### config.mk
export PLATFORM = asap7
export DESIGN_NAME = bram_read_arbiter_flat
export DESIGN_NICKNAME = d
export VERILOG_FILES = /design/src/rtl/bram_read_arbiter_if.sv /design/src/rtl/bram_read_arbiter.sv /design/src/flat_wrapper.sv
export SDC_FILE = /design/constraint.sdc
export NUM_CORES = 1
export LEC_CHECK = 0
export ABC_CLOCK_PERIOD_IN_PS = 710
export BUFFER_PORTS_ARGS = -buffer_cell BUFx2_ASAP7_75t_R
export CAP_MARGIN = 10
export CORE_UTILIZATION = 40
export CORNER = WC
export CTS_CLUSTER_DIAMETER = 30
export DETAILED_ROUTE_END_ITERATION = 8
export GPL_TIMING_DRIVEN = 0
export PLACE_DENSITY = 0.68
export SYNTH_ARGS = -nofsm -noshare
export SYNTH_HDL_FRONTEND = slang
export SYNTH_SLANG_ARGS = --single-unit
### constraint.sdc
# times in ps, capacitances in fF
create_clock -name clk -period 710 [get_ports clk]
set_input_delay 71 -clock clk [delete_from_list [all_inputs] [get_ports clk]]
set_output_delay 71 -clock clk [all_outputs]
set_load 0.5 [all_outputs]
### src/rtl/bram_read_arbiter_if.sv
// Handshake bundle between the strip drivers, the read arbiter and the frame BRAM.
// The slave modport is the arbiter's view; master is the requester/BRAM side.
interface bram_read_arbiter_if #(
    parameter int NUM_CHANNELS  = 8,
    parameter int ADDRESS_WIDTH = 13,
    parameter int DATA_WIDTH    = 8
);
    logic [NUM_CHANNELS-1:0]               data_req;
    logic [NUM_CHANNELS*ADDRESS_WIDTH-1:0] data_addr;
    logic [NUM_CHANNELS-1:0]               data_rdy;
    logic [NUM_CHANNELS*DATA_WIDTH-1:0]    data;
    logic                                  mem_ren;
    logic [ADDRESS_WIDTH-1:0]              mem_raddr;
    logic [DATA_WIDTH-1:0]                 mem_rdata;

    modport slave (
        input  data_req,
        input  data_addr,
        input  mem_rdata,
        output data_rdy,
        output data,
        output mem_ren,
        output mem_raddr
    );

    modport master (
        output data_req,
        output data_addr,
        output mem_rdata,
        input  data_rdy,
        input  data,
        input  mem_ren,
        input  mem_raddr
    );
endinterface

### src/rtl/bram_read_arbiter.sv
// Shares one BRAM read port among NUM_CHANNELS requesters (round-robin or fixed
// priority), one issue per clock, with a tag pipeline steering data back per channel.
module bram_read_arbiter #(
    parameter int NUM_CHANNELS  = 8,
    parameter int ADDRESS_WIDTH = 13,
    parameter int DATA_WIDTH    = 8,
    parameter int MEM_LATENCY   = 1,
    parameter int PRIORITY_MODE = 0
) (
    input  logic               clk,
    input  logic               rst,
    bram_read_arbiter_if.slave io_bus
);
    localparam int            IW      = (NUM_CHANNELS > 1) ? $clog2(NUM_CHANNELS) : 1;
    localparam logic [IW-1:0] LAST_CH = IW'(NUM_CHANNELS - 1);

    logic [NUM_CHANNELS-1:0]                 r_pending;
    logic [NUM_CHANNELS-1:0]                 r_data_rdy;
    logic [NUM_CHANNELS-1:0][DATA_WIDTH-1:0] r_data;
    logic                                    r_mem_ren;
    logic [ADDRESS_WIDTH-1:0]                r_mem_raddr;
    logic [IW-1:0]                           r_issue_ch;
    logic [IW-1:0]                           r_last_grant;
    logic [MEM_LATENCY-1:0]                  r_tag_valid;
    logic [IW-1:0]                           r_tag_ch [MEM_LATENCY];

    logic [NUM_CHANNELS-1:0]  w_eligible;
    logic [NUM_CHANNELS-1:0]  w_grant_onehot;
    logic [NUM_CHANNELS-1:0]  w_done;
    logic [IW-1:0]            w_search_start;
    logic                     w_grant_valid;
    logic [IW-1:0]            w_grant_ch;
    logic [ADDRESS_WIDTH-1:0] w_grant_addr;
    logic                     w_tag_out_valid;
    logic [IW-1:0]            w_tag_out_ch;
    int                       w_idx;
    logic [IW-1:0]            w_cand;

    // Wrap is explicit so non-power-of-two channel counts rotate correctly.
    always_comb begin
        w_search_start = '0;
        if (PRIORITY_MODE == 0 && r_last_grant != LAST_CH) begin
            w_search_start = r_last_grant + IW'(1);
        end
    end

    always_comb begin
        w_grant_valid = 1'b0;
        w_grant_ch    = '0;
        w_idx         = 0;
        w_cand        = '0;
        for (int i = 0; i < NUM_CHANNELS; i++) begin
            w_idx = int'(w_search_start) + i;
            if (w_idx >= NUM_CHANNELS) begin
                w_idx = w_idx - NUM_CHANNELS;
            end
            w_cand = IW'(w_idx);
            if (!w_grant_valid && w_eligible[w_cand]) begin
                w_grant_valid = 1'b1;
                w_grant_ch    = w_cand;
            end
        end
    end

    always_comb begin
        w_grant_addr = '0;
        for (int k = 0; k < NUM_CHANNELS; k++) begin
            if (w_grant_onehot[k]) begin
                w_grant_addr = w_grant_addr | io_bus.data_addr[k*ADDRESS_WIDTH +: ADDRESS_WIDTH];
            end
        end
    end

    assign w_tag_out_valid = r_tag_valid[MEM_LATENCY-1];
    assign w_tag_out_ch    = r_tag_ch[MEM_LATENCY-1];

    // Stage 0 of the tag travels with mem_ren; the last stage lines up with mem_rdata.
    always_ff @(posedge clk or posedge rst) begin
        if (rst) begin
            r_mem_ren    <= 1'b0;
            r_mem_raddr  <= '0;
            r_issue_ch   <= '0;
            r_last_grant <= LAST_CH;
            r_tag_valid  <= '0;
            for (int k = 0; k < MEM_LATENCY; k++) begin
                r_tag_ch[k] <= '0;
            end
        end else begin
            r_mem_ren      <= w_grant_valid;
            r_issue_ch     <= w_grant_ch;
            if (w_grant_valid) begin
                r_mem_raddr  <= w_grant_addr;
                r_last_grant <= w_grant_ch;
            end
            r_tag_valid[0] <= r_mem_ren;
            r_tag_ch[0]    <= r_issue_ch;
            for (int k = 1; k < MEM_LATENCY; k++) begin
                r_tag_valid[k] <= r_tag_valid[k-1];
                r_tag_ch[k]    <= r_tag_ch[k-1];
            end
        end
    end

    for (genvar gi = 0; gi < NUM_CHANNELS; gi++) begin : g_chan
        // Masking with data_rdy absorbs a registered requester's late deassertion.
        assign w_eligible[gi]     = io_bus.data_req[gi] & ~r_pending[gi] & ~r_data_rdy[gi];
        assign w_grant_onehot[gi] = w_grant_valid && (w_grant_ch == IW'(gi));
        assign w_done[gi]         = w_tag_out_valid && (w_tag_out_ch == IW'(gi));

        always_ff @(posedge clk or posedge rst) begin
            if (rst) begin
                r_pending[gi]  <= 1'b0;
                r_data_rdy[gi] <= 1'b0;
                r_data[gi]     <= '0;
            end else begin
                r_data_rdy[gi] <= w_done[gi];
                if (w_done[gi]) begin
                    r_data[gi]    <= io_bus.mem_rdata;
                    r_pending[gi] <= 1'b0;
                end else if (w_grant_onehot[gi]) begin
                    r_pending[gi] <= 1'b1;
                end
            end
        end
    end

    assign io_bus.data_rdy  = r_data_rdy;
    assign io_bus.data      = r_data;
    assign io_bus.mem_ren   = r_mem_ren;
    assign io_bus.mem_raddr = r_mem_raddr;
endmodule
### src/flat_wrapper.sv
// flat-port wrapper written by rule: the top's interface ports become plain ports
module bram_read_arbiter_flat 
#(
    parameter int NUM_CHANNELS  = 8,
    parameter int ADDRESS_WIDTH = 13,
    parameter int DATA_WIDTH    = 8,
    parameter int MEM_LATENCY   = 1,
    parameter int PRIORITY_MODE = 0
)
  (clk, rst, io_bus_data_req, io_bus_data_addr, io_bus_mem_rdata, io_bus_data_rdy, io_bus_data, io_bus_mem_ren, io_bus_mem_raddr);
  bram_read_arbiter_if #(.NUM_CHANNELS(NUM_CHANNELS), .ADDRESS_WIDTH(ADDRESS_WIDTH), .DATA_WIDTH(DATA_WIDTH)) io_bus_i ();
  input  logic clk;
  input  logic rst;
  input wire logic [$bits(io_bus_i.data_req)-1:0] io_bus_data_req;
  input wire logic [$bits(io_bus_i.data_addr)-1:0] io_bus_data_addr;
  input wire logic [$bits(io_bus_i.mem_rdata)-1:0] io_bus_mem_rdata;
  output wire logic [$bits(io_bus_i.data_rdy)-1:0] io_bus_data_rdy;
  output wire logic [$bits(io_bus_i.data)-1:0] io_bus_data;
  output wire logic [$bits(io_bus_i.mem_ren)-1:0] io_bus_mem_ren;
  output wire logic [$bits(io_bus_i.mem_raddr)-1:0] io_bus_mem_raddr;
  assign io_bus_i.data_req = io_bus_data_req;
  assign io_bus_i.data_addr = io_bus_data_addr;
  assign io_bus_i.mem_rdata = io_bus_mem_rdata;
  assign io_bus_data_rdy = io_bus_i.data_rdy;
  assign io_bus_data = io_bus_i.data;
  assign io_bus_mem_ren = io_bus_i.mem_ren;
  assign io_bus_mem_raddr = io_bus_i.mem_raddr;
  bram_read_arbiter #(.NUM_CHANNELS(NUM_CHANNELS), .ADDRESS_WIDTH(ADDRESS_WIDTH), .DATA_WIDTH(DATA_WIDTH), .MEM_LATENCY(MEM_LATENCY), .PRIORITY_MODE(PRIORITY_MODE)) u_core (.clk(clk), .rst(rst), .io_bus(io_bus_i));
endmodule
==> results.json, run 1 <==
{
  "avgSynthCellArea_sq_um": 0.138,
  "synthTopCellsByArea": "DFFASRHQNx1, OA21x2, OR2x2, INVx1, AND3x1",
  "routedWlPerCell_microns": 2.23,
  "rr_worst_depth": 14,
  "cts_made_buffers": 9,
  "firstDrtPassIters": 4,
  "cp-start-kind": "flip-flop",
  "worstSetupStartpoint": "u_core.r_last_grant[1]",
  "viasPerCell": 6.86,
  "setup_viol": 15,
  "grt_pass1_wl_microns": 3700,
  "fin_crit_sh": 1.08,
  "clockBufferDepth": 2,
  "wirelength_microns": 2520,
  "utilization": 0.547,
  "dieWidth_microns": 17.0,
  "drc": 0,
  "drt.antenna.violating_nets": 0,
  "fin_setup_tns_ps": -703,
  "core_area_sq_um": 222,
  "antennaDiodeCount": 0,
  "max_cap_viol_count": 0,
  "area_growth_syn_to_layout_pct": 34.8,
  "port_buffers": 207,
  "hp-class": "in2reg",
  "io_pins": 208,
  "drtIter0Drc": 189,
  "worst_pin_slew_ps": 122,
  "rsz0062_at_grt": "true",
  "synth_seq_cells": 104,
  "fmax_mhz": 1300,
  "status": "complete, but fails checks",
  "synthCells": 651,
  "rrSetupSlack_ps": -58,
  "overflow": 0,
  "path_class": "reg2reg",
  "die_h_microns": 17.0,
  "worstSetupEndpoint": "u_core.io_bus.mem_raddr[10]",
  "slew_headroom": 0.617,
  "die_area_sq_um": 289,
  "post-place-ws_ps": -144,
  "cts_root_buffer": "BUFx4",
  "ys_seq_area_frac": 0.438,
  "htree_levels": 3,
  "drv_slew": 0,
  "drive_gt1_frac": 0.483,
  "critPathRequiredTime_ps": 790,
  "cp-end-kind": "flip-flop",
  "hold_viol": 0,
  "yosysTopAreaCell": "DFFASRHQNx1",
  "reg2reg_to": "u_core.io_bus.mem_raddr[10]",
  "syn-cell-area_sq_um": 90.1,
  "start_util": 0.406,
  "crit_arrival_ps": 848,
  "r2r-start": "u_core.r_last_grant[1]",
  "setup_ws_ps": -58.1,
  "numClockSinks": 104,
  "clock_latency_ps": 102,
  "hpwlAfterDp_microns": 1920,
  "nNetsFinal": 1134,
  "rows": 55,
  "grt_pass1_vias": 7057,
  "gp_congestion": 0.566,
  "synth_warnings": 1,
  "cts_tree": "built",
  "path_max_fanout": 8,
  "grtUsageTotal": 0.103,
  "synth_cell_types": 43,
  "min_period_ps": 768,
  "clkSlewWorstSetupHoldPaths_ps": 51,
  "violations": "negative setup slack",
  "vias": 7732,
  "finClkSkew_ps": 9.37,
  "synth_top_cell_area_share": 0.438,
  "grt_start_max_net_pins": 47
}
## critical path: stages (launching register included)
cell         delay (ps)
DFFASRHQNx1          95
BUFx6f               37
BUFx12f              28
AND4x1               52
AOI21x1              25
AO221x1              62
OA211x2              66
AO32x1               60
OR3x1                54
NAND3x1              41
BUFx3                40
AND4x2               67
AO32x1               42
OR4x1                32
OA31x2               43
## cell type report
class / count / area [sq um]
Clock buffer: 9 / 0.919
Inverter: 119 / 5.37
Tie cell: 104 / 4.55
Buffer: 30 / 3.41
Clock inverter: 7 / 1.47
Fill cell: 1222 / 101
Multi-Input combinational cell: 398 / 43.8
Tap cell: 110 / 3.21
Sequential cell: 104 / 39.4
Timing Repair Buffer: 246 / 19.3
## cell usage after synthesis
cell         number
OR4x1            11
TIEHIx1           1
AND5x2            1
NOR2x1            5
OR2x2            61
AOI211x1         14
BUFx6f            3
OR5x1             1
OA22x2            7
AO211x2           5
OA211x2           6
OA31x2            5
AO32x1           14
OA21x2           73
AOI21x1           9
BUFx4f            1
AO22x2            1
OAI22x1           1
DFFASRHQNx1     104
AO21x1           22
AND3x1           50
AO222x2           3
AO31x2            1
XNOR2x1           1
NOR3x1            1
AND4x1           16
BUFx3             4
XNOR2x2           2
NAND2x1          15
AO22x1            4
AO221x1          12
AND5x1            1
NAND3x1           2
AOI22x1           7
NOR2x2            2
INVx2             2
AND2x2           17
AO21x2            1
OR3x1            23
AOI221x1          1
BUFx2            22
INVx1           117
OAI21x1           2
## cells in the final DEF (no fill, tap or decap), types with 4 or more instances in the layout
cell / n
NOR2x1: 4
OA31x2: 5
NAND2x1: 15
AOI211x1: 14
OA21x2: 73
BUFx6f: 20
AND2x4: 6
AO221x1: 12
OR4x1: 11
BUFx4: 9
TIEHIx1: 104
OA211x2: 6
AO32x1: 14
BUFx4f: 5
AND3x1: 46
AND2x2: 12
INVx1: 115
BUFx2: 241
AO211x2: 5
OR2x2: 61
AOI21x1: 9
OR3x1: 23
INVx5: 4
AND4x1: 14
AO21x1: 22
OA22x2: 7
BUFx3: 7
DFFASRHQNx1: 104
AOI22x1: 7
## state kept, by name, indices dropped and copies added (netlist names)
name	count
u_core.r_tag_ch	3
u_core.r_tag_valid	1
u_core.io_bus.mem_ren	1
u_core.r_last_grant	3
u_core.io_bus.mem_raddr	13
u_core.r_issue_ch	3
u_core.r_pending	8
u_core.io_bus.data	64
u_core.io_bus.data_rdy	8
## timing repair
action                                 in CTS  in global routing
gates cloned                                2                  0
endpoints found under the hold margin      21                  0
setup endpoints to repair                  26                 22
resized for setup                          33                 29
setup buffers                              20                 14
pin swaps                                  25                 14
hold buffers                                2                  0
## through the flow
stage,std cells,hold WS (ps),area (sq um)
2_1_floorplan,754,67.2,95.0
3_3_place_gp,1071,68.2,113
3_5_place_dp,1073,68.8,114
4_1_cts,1113,16.2,119
5_1_grt,1127,15.5,121
6_report,1127,19.2,121
## how the worst min path moves through the flow
stage	from	to	slack, ps	cells past startpoint
finish	io_bus_data_addr[24]	u_core.io_bus.mem_raddr[11]	19	4
CTS	io_bus_data_addr[24]	u_core.io_bus.mem_raddr[11]	16	4
detailed placement	u_core.r_issue_ch[1]	u_core.r_tag_ch[1]	69	1
global route	io_bus_data_addr[24]	u_core.io_bus.mem_raddr[11]	16	4
global placement	u_core.r_issue_ch[1]	u_core.r_tag_ch[1]	68	1
floorplan	u_core.r_issue_ch[0]	u_core.r_tag_ch[0]	67	1
## cell families after synthesis
family / synth area share
xor gates and xnor gates: 0.00550
and+or+nand+nor: 0.211
DFF: 0.438
buffers and inverters: 0.0859
AOI/OAI and AO/OA: 0.259
other: 0.000486
## per-layer routing
| layer | wire length [microns] | up-vias | global-route usage | part of all wire |
|---|---|---|---|---|
| M1 | - | 2864 | - | - |
| M2 | 896 | 4121 | 0.233 | 0.36 |
| M3 | 1150 | 563 | 0.196 | 0.46 |
| M4 | 277 | 184 | 0.0360 | 0.11 |
| M5 | 194 | 0 | 0.0450 | 0.077 |
| M6 | 0 | 0 | 0 | 0 |
| M7 | 0 | - | 0 | 0 |
Power of run 1 is left out: the tool's default activity adds up to more than one toggle a clock period on the data nets, which glitch-free logic cannot reach.
==> run 2: changes to the inputs <==
--- a/config.mk
+++ b/config.mk
@@ -10,6 +10,7 @@
 export CAP_MARGIN = 10
 export CORE_UTILIZATION = 40
 export CORNER = WC
+export CTS_BUF_LIST = BUFx8_ASAP7_75t_R
 export CTS_CLUSTER_DIAMETER = 30
 export DETAILED_ROUTE_END_ITERATION = 8
 export GPL_TIMING_DRIVEN = 0
==> results.json, run 2 (synthesis gave the netlist of run 1 again) <==
{
  "core_area_sq_um": 222,
  "grt_pass1_wl_microns": 3710,
  "largest_reg_flops": 64,
  "hp-class": "in2async",
  "numClockSinks": 104,
  "cp-end-kind": "flip-flop",
  "viasPerCell": 6.87,
  "fmax_mhz": 1270,
  "slew_headroom": 0.615,
  "clock_latency_ps": 84,
  "utilization": 0.548,
  "drtIter0Drc": 215,
  "violations": "negative setup slack",
  "cp-start-kind": "flip-flop",
  "firstDrtPassIters": 4,
  "setup_viol": 16,
  "hold_viol": 0,
  "dieWidth_microns": 17.0,
  "rows": 55,
  "critPathRequiredTime_ps": 766,
  "fin_setup_tns_ps": -971,
  "min_period_ps": 786,
  "final_common_cell": "BUFx2",
  "port_buffers": 207,
  "grtUsageTotal": 0.103,
  "cts_made_buffers": 9,
  "wirelength_microns": 2520,
  "setup_ws_ps": -76.1,
  "area_growth_syn_to_layout_pct": 35.0,
  "post-place-ws_ps": -144,
  "io_pins": 208,
  "drc": 0,
  "routedWlPerCell_microns": 2.24,
  "overflow": 0,
  "drive_gt1_frac": 0.480,
  "clockBufferDepth": 2,
  "gp_congestion": 0.566,
  "cts_tree": "built",
  "htree_levels": 3,
  "max_cap_viol_count": 0,
  "grt_pass1_vias": 7051,
  "layout_common_cells": "BUFx2, INVx1, DFFASRHQNx1, TIEHIx1, OA21x2",
  "path_max_fanout": 8,
  "finClkSkew_ps": 8.21,
  "die_h_microns": 17.0,
  "clkSlewWorstSetupHoldPaths_ps": 34,
  "fill_cells": 1216,
  "cts_root_buffer": "BUFx8",
  "drt.antenna.violating_nets": 0,
  "crit_arrival_ps": 842,
  "rsz0062_at_grt": "true",
  "fin_crit_sh": 1.11,
  "vias": 7741,
  "nNetsFinal": 1134,
  "path_class": "reg2reg",
  "status": "complete, but fails checks",
  "start_util": 0.406,
  "grt_start_max_net_pins": 47,
  "drv_slew": 0,
  "hpwlAfterDp_microns": 1920,
  "antennaDiodeCount": 0,
  "worst_pin_slew_ps": 123,
  "die_area_sq_um": 289
}
run 2: worst max-delay path, stage by stage, from the launching register on:
cell and delay [ps]:
DFFASRHQNx1 124, BUFx6f 49, AND4x1 59, AOI21x1 33
AO22x2 61, OA211x2 53, AO32x1 58, BUFx3 36
AOI211x1 19, OA22x2 48, BUFx2 34, AND4x2 66
AO32x1 42, OR4x1 32, OA31x2 43
run 2: stage by stage:
step                      area [sq um]  hold WS [ps]  instances
after floorplan                   95.0          67.2        754
after global placement             113          68.2       1071
after detailed placement           114          68.8       1073
after CTS                          120          1.33       1110
after global routing               122          25.7       1127
final                              122          28.0       1127
run 2: area by class of cell:
| class | count | area, sq um | area share |
|---|---|---|---|
| Clock buffer | 9 | 1.57 | 0.0129 |
| Tap cell | 110 | 3.21 | 0.0264 |
| Tie cell | 104 | 4.55 | 0.0374 |
| Multi-Input combinational cell | 398 | 43.8 | 0.360 |
| Sequential cell | 104 | 39.4 | 0.324 |
| Timing Repair Buffer | 246 | 18.9 | 0.156 |
| Clock inverter | 7 | 1.47 | 0.0121 |
| Buffer | 30 | 3.35 | 0.0276 |
| Inverter | 119 | 5.35 | 0.0440 |
run 2: path summary, 6_finish.rpt:
path                                             start                           to  slack [ps]  cells after the start
min in group clk                  io_bus_data_addr[24]  u_core.io_bus.mem_raddr[11]          46                      4
worst max register to register  u_core.r_last_grant[1]  u_core.io_bus.mem_raddr[10]         -76                     14
worst min-delay path                               rst       u_core.io_bus.data[58]          28                      3
worst min register to register    u_core.r_issue_ch[2]           u_core.r_tag_ch[2]          63                      1
worst max-delay path            u_core.r_last_grant[1]  u_core.io_bus.mem_raddr[10]         -76                     14
max in group asynchronous                          rst        u_core.io_bus.data[2]         522                      5
run 2: what timing repair did:
action,4_1_cts,5_1_grt
hold buffers,0,1
hold endpoints to repair,0,8
resized for setup,27,19
setup buffers,19,16
endpoints found under the setup margin,25,22
gates cloned,2,0
pin swaps,16,13
run 2: routing by layer:
layer / wire length, microns / GRT usage / vias up
M1: - / - / 2864
M2: 909 / 0.232 / 4145
M3: 1160 / 0.197 / 551
M6: 0 / 0 / 0
M7: 0 / 0 / -
M4: 263 / 0.0357 / 181
M5: 192 / 0.0444 / 0
Power of run 2 is left out for the same reason.
==> run 3: changes to the inputs <==
--- a/config.mk
+++ b/config.mk
@@ -5,6 +5,7 @@
 export SDC_FILE = /design/constraint.sdc
 export NUM_CORES = 1
 export LEC_CHECK = 0
+export ABC_AREA = 1
 export ABC_CLOCK_PERIOD_IN_PS = 710
 export BUFFER_PORTS_ARGS = -buffer_cell BUFx2_ASAP7_75t_R
 export CAP_MARGIN = 10
@@ -14,7 +15,7 @@
 export CTS_CLUSTER_DIAMETER = 30
 export DETAILED_ROUTE_END_ITERATION = 8
 export GPL_TIMING_DRIVEN = 0
-export PLACE_DENSITY = 0.68
+export PLACE_DENSITY = 0.67
 export SYNTH_ARGS = -nofsm -noshare
 export SYNTH_HDL_FRONTEND = slang
 export SYNTH_SLANG_ARGS = --single-unit
==> results.json, run 3 <==
{
  "status": "complete, but fails checks",
  "violations": "negative setup slack",
  "path_max_fanout": 5,
  "max_cap_viol_count": 0,
  "setup_ws_ps": -59.6,
  "overflow": 0,
  "hp-class": "in2async",
  "yosys-top-cells-count": "INVx1, NAND2x1, NOR2x1, DFFASRHQNx1, NAND3x1",
  "vias": 7865,
  "routedWlPerCell_microns": 2.06,
  "io_pins": 208,
  "synthFlopType": "DFFASRHQNx1",
  "critPathRequiredTime_ps": 758,
  "firstDrtPassIters": 4,
  "port_buffers": 207,
  "die_area_sq_um": 319,
  "grt_start_max_net_pins": 41,
  "grtUsageTotal": 0.0976,
  "wirelength_microns": 2590,
  "area_growth_syn_to_layout_pct": 35.4,
  "cts_made_buffers": 9,
  "fin_crit_sh": 1.08,
  "seqCellArea_sq_um": 39.4,
  "min_period_ps": 770,
  "gp_congestion": 0.561,
  "drtIter0Drc": 160,
  "worstSetupStartpoint": "u_core.r_last_grant[0]",
  "reg2reg_to": "u_core.io_bus.mem_raddr[6]",
  "path_class": "reg2reg",
  "clockBufferDepth": 2,
  "nNetsFinal": 1258,
  "slew_headroom": 0.646,
  "synthTopCellsByArea": "DFFASRHQNx1, NAND3x1, NAND2x1, NOR2x1, AO21x1",
  "grt_pass1_wl_microns": 3940,
  "layout_common_cells": "BUFx2, INVx1, DFFASRHQNx1, TIEHIx1, NOR2x1",
  "r2r-start": "u_core.r_last_grant[0]",
  "synth_seq_cells": 104,
  "drt.antenna.violating_nets": 0,
  "ys_seq_area_frac": 0.392,
  "drv_slew": 0,
  "ctsHoldBuffers": 0,
  "rrSetupSlack_ps": -60,
  "fmax_mhz": 1300,
  "fill_cells": 1362,
  "viasPerCell": 6.26,
  "cts_tree": "built",
  "yosysMostFrequentCell": "INVx1",
  "cp-start-kind": "flip-flop",
  "antennaDiodeCount": 0,
  "dieWidth_microns": 17.9,
  "grt_pass1_vias": 7659,
  "numClockSinks": 104,
  "htree_levels": 3,
  "multi_input_area_sq_um": 52.8,
  "crit_arrival_ps": 817,
  "drc": 0,
  "yosysTopAreaCell": "DFFASRHQNx1",
  "synthArstFlopShare": 1.00,
  "worstSetupEndpoint": "u_core.io_bus.mem_raddr[6]",
  "cts_root_buffer": "BUFx8",
  "core_area_sq_um": 248,
  "hpwlAfterDp_microns": 1940,
  "final_common_cell": "BUFx2",
  "rr_worst_depth": 20,
  "drive_gt1_frac": 0.326,
  "synth_top_cell_area_share": 0.392,
  "holdWs_ps": 4.24,
  "start_util": 0.406,
  "hold_viol": 0,
  "synth_warnings": 1,
  "clkSlewWorstSetupHoldPaths_ps": 33,
  "rows": 58,
  "avgSynthCellArea_sq_um": 0.135,
  "largest_reg_flops": 64,
  "cp-end-kind": "flip-flop",
  "rsz0062_at_grt": "true",
  "worst_pin_slew_ps": 113,
  "setup_viol": 19,
  "syn-cell-area_sq_um": 101,
  "finClkSkew_ps": 6.19,
  "utilization": 0.549,
  "die_h_microns": 17.9,
  "synthCells": 744,
  "synth_cell_types": 32,
  "clock_latency_ps": 81
}
run 3: per-layer routing:
layer	track usage	wire, microns	vias to the layer above
M4	0.0363	258	136
M6	0	0	0
M5	0.0339	137	0
M3	0.199	1270	465
M2	0.210	921	4264
M1	-	-	3000
M7	0	0	-
run 3: final cells by class:
type,instances,share of cell area
Multi-Input combinational cell,473,0.388
Sequential cell,104,0.290
Timing Repair Buffer,278,0.168
Inverter,132,0.0453
Tie cell,104,0.0334
Buffer,34,0.0308
Tap cell,116,0.0249
Clock buffer,9,0.0116
Clock inverter,7,0.00793
run 3: worst min path at each step:
stage	start	cells after the start	to
final	rst	2	u_core.io_bus.data[11]
after detailed placement	u_core.r_issue_ch[2]	1	u_core.r_tag_ch[2]
after global routing	rst	2	u_core.io_bus.data[11]
after global placement	u_core.r_issue_ch[1]	1	u_core.r_tag_ch[1]
after CTS	rst	2	u_core.io_bus.data[11]
after floorplan	u_core.r_issue_ch[0]	1	u_core.r_tag_ch[0]
run 3: cell families (layout without fill, tap and decap cells):
| family | after synthesis | count (layout) | synth area share |
|---|---|---|---|
| and+or+nand+nor | 327 | 327 | 0.360 |
| buffers and inverters | 166 | 460 | 0.0925 |
| AOI/OAI and AO/OA | 143 | 143 | 0.150 |
| DFF | 104 | 104 | 0.392 |
| xor gates and xnor gates | 3 | 3 | 0.00493 |
| other | 1 | 104 | 0.000435 |
run 3: through the flow:
stage	worst slack, ps	cell area (sq um)	TNS [ps]	cells
6_report	-59.6	136	-826	1257
5_1_grt	-82.2	136	-1274	1257
4_1_cts	-51.2	135	-708	1252
3_5_place_dp	-159	125	-2688	1172
3_3_place_gp	-162	124	-2679	1170
2_1_floorplan	-86.8	106	-1253	847
run 3: what timing repair did:
item | 4_1_cts | 5_1_grt
endpoints found under the setup margin | 25 | 20
cloned | 4 | 0
setup buffers | 61 | 5
gates resized for setup | 58 | 8
pin swaps | 43 | 32
run 3: worst max-delay path, cell delays in order (launching register included):
cell	delay [ps]
DFFASRHQNx1	116
XOR2x2	79
BUFx6f	34
AOI21x1	20
OAI21x1	39
NAND2x2	34
NAND3x2	36
NOR3x2	40
BUFx6f	43
NAND3x2	17
NAND2x1	21
OAI21x1	26
BUFx6f	40
INVx6	11
NOR2x2	25
BUFx6f	39
BUFx6f	29
NAND3x1	15
NAND2x1	22
NOR2x1	24
NAND3x1	20
Power of run 3 is left out for the same reason.
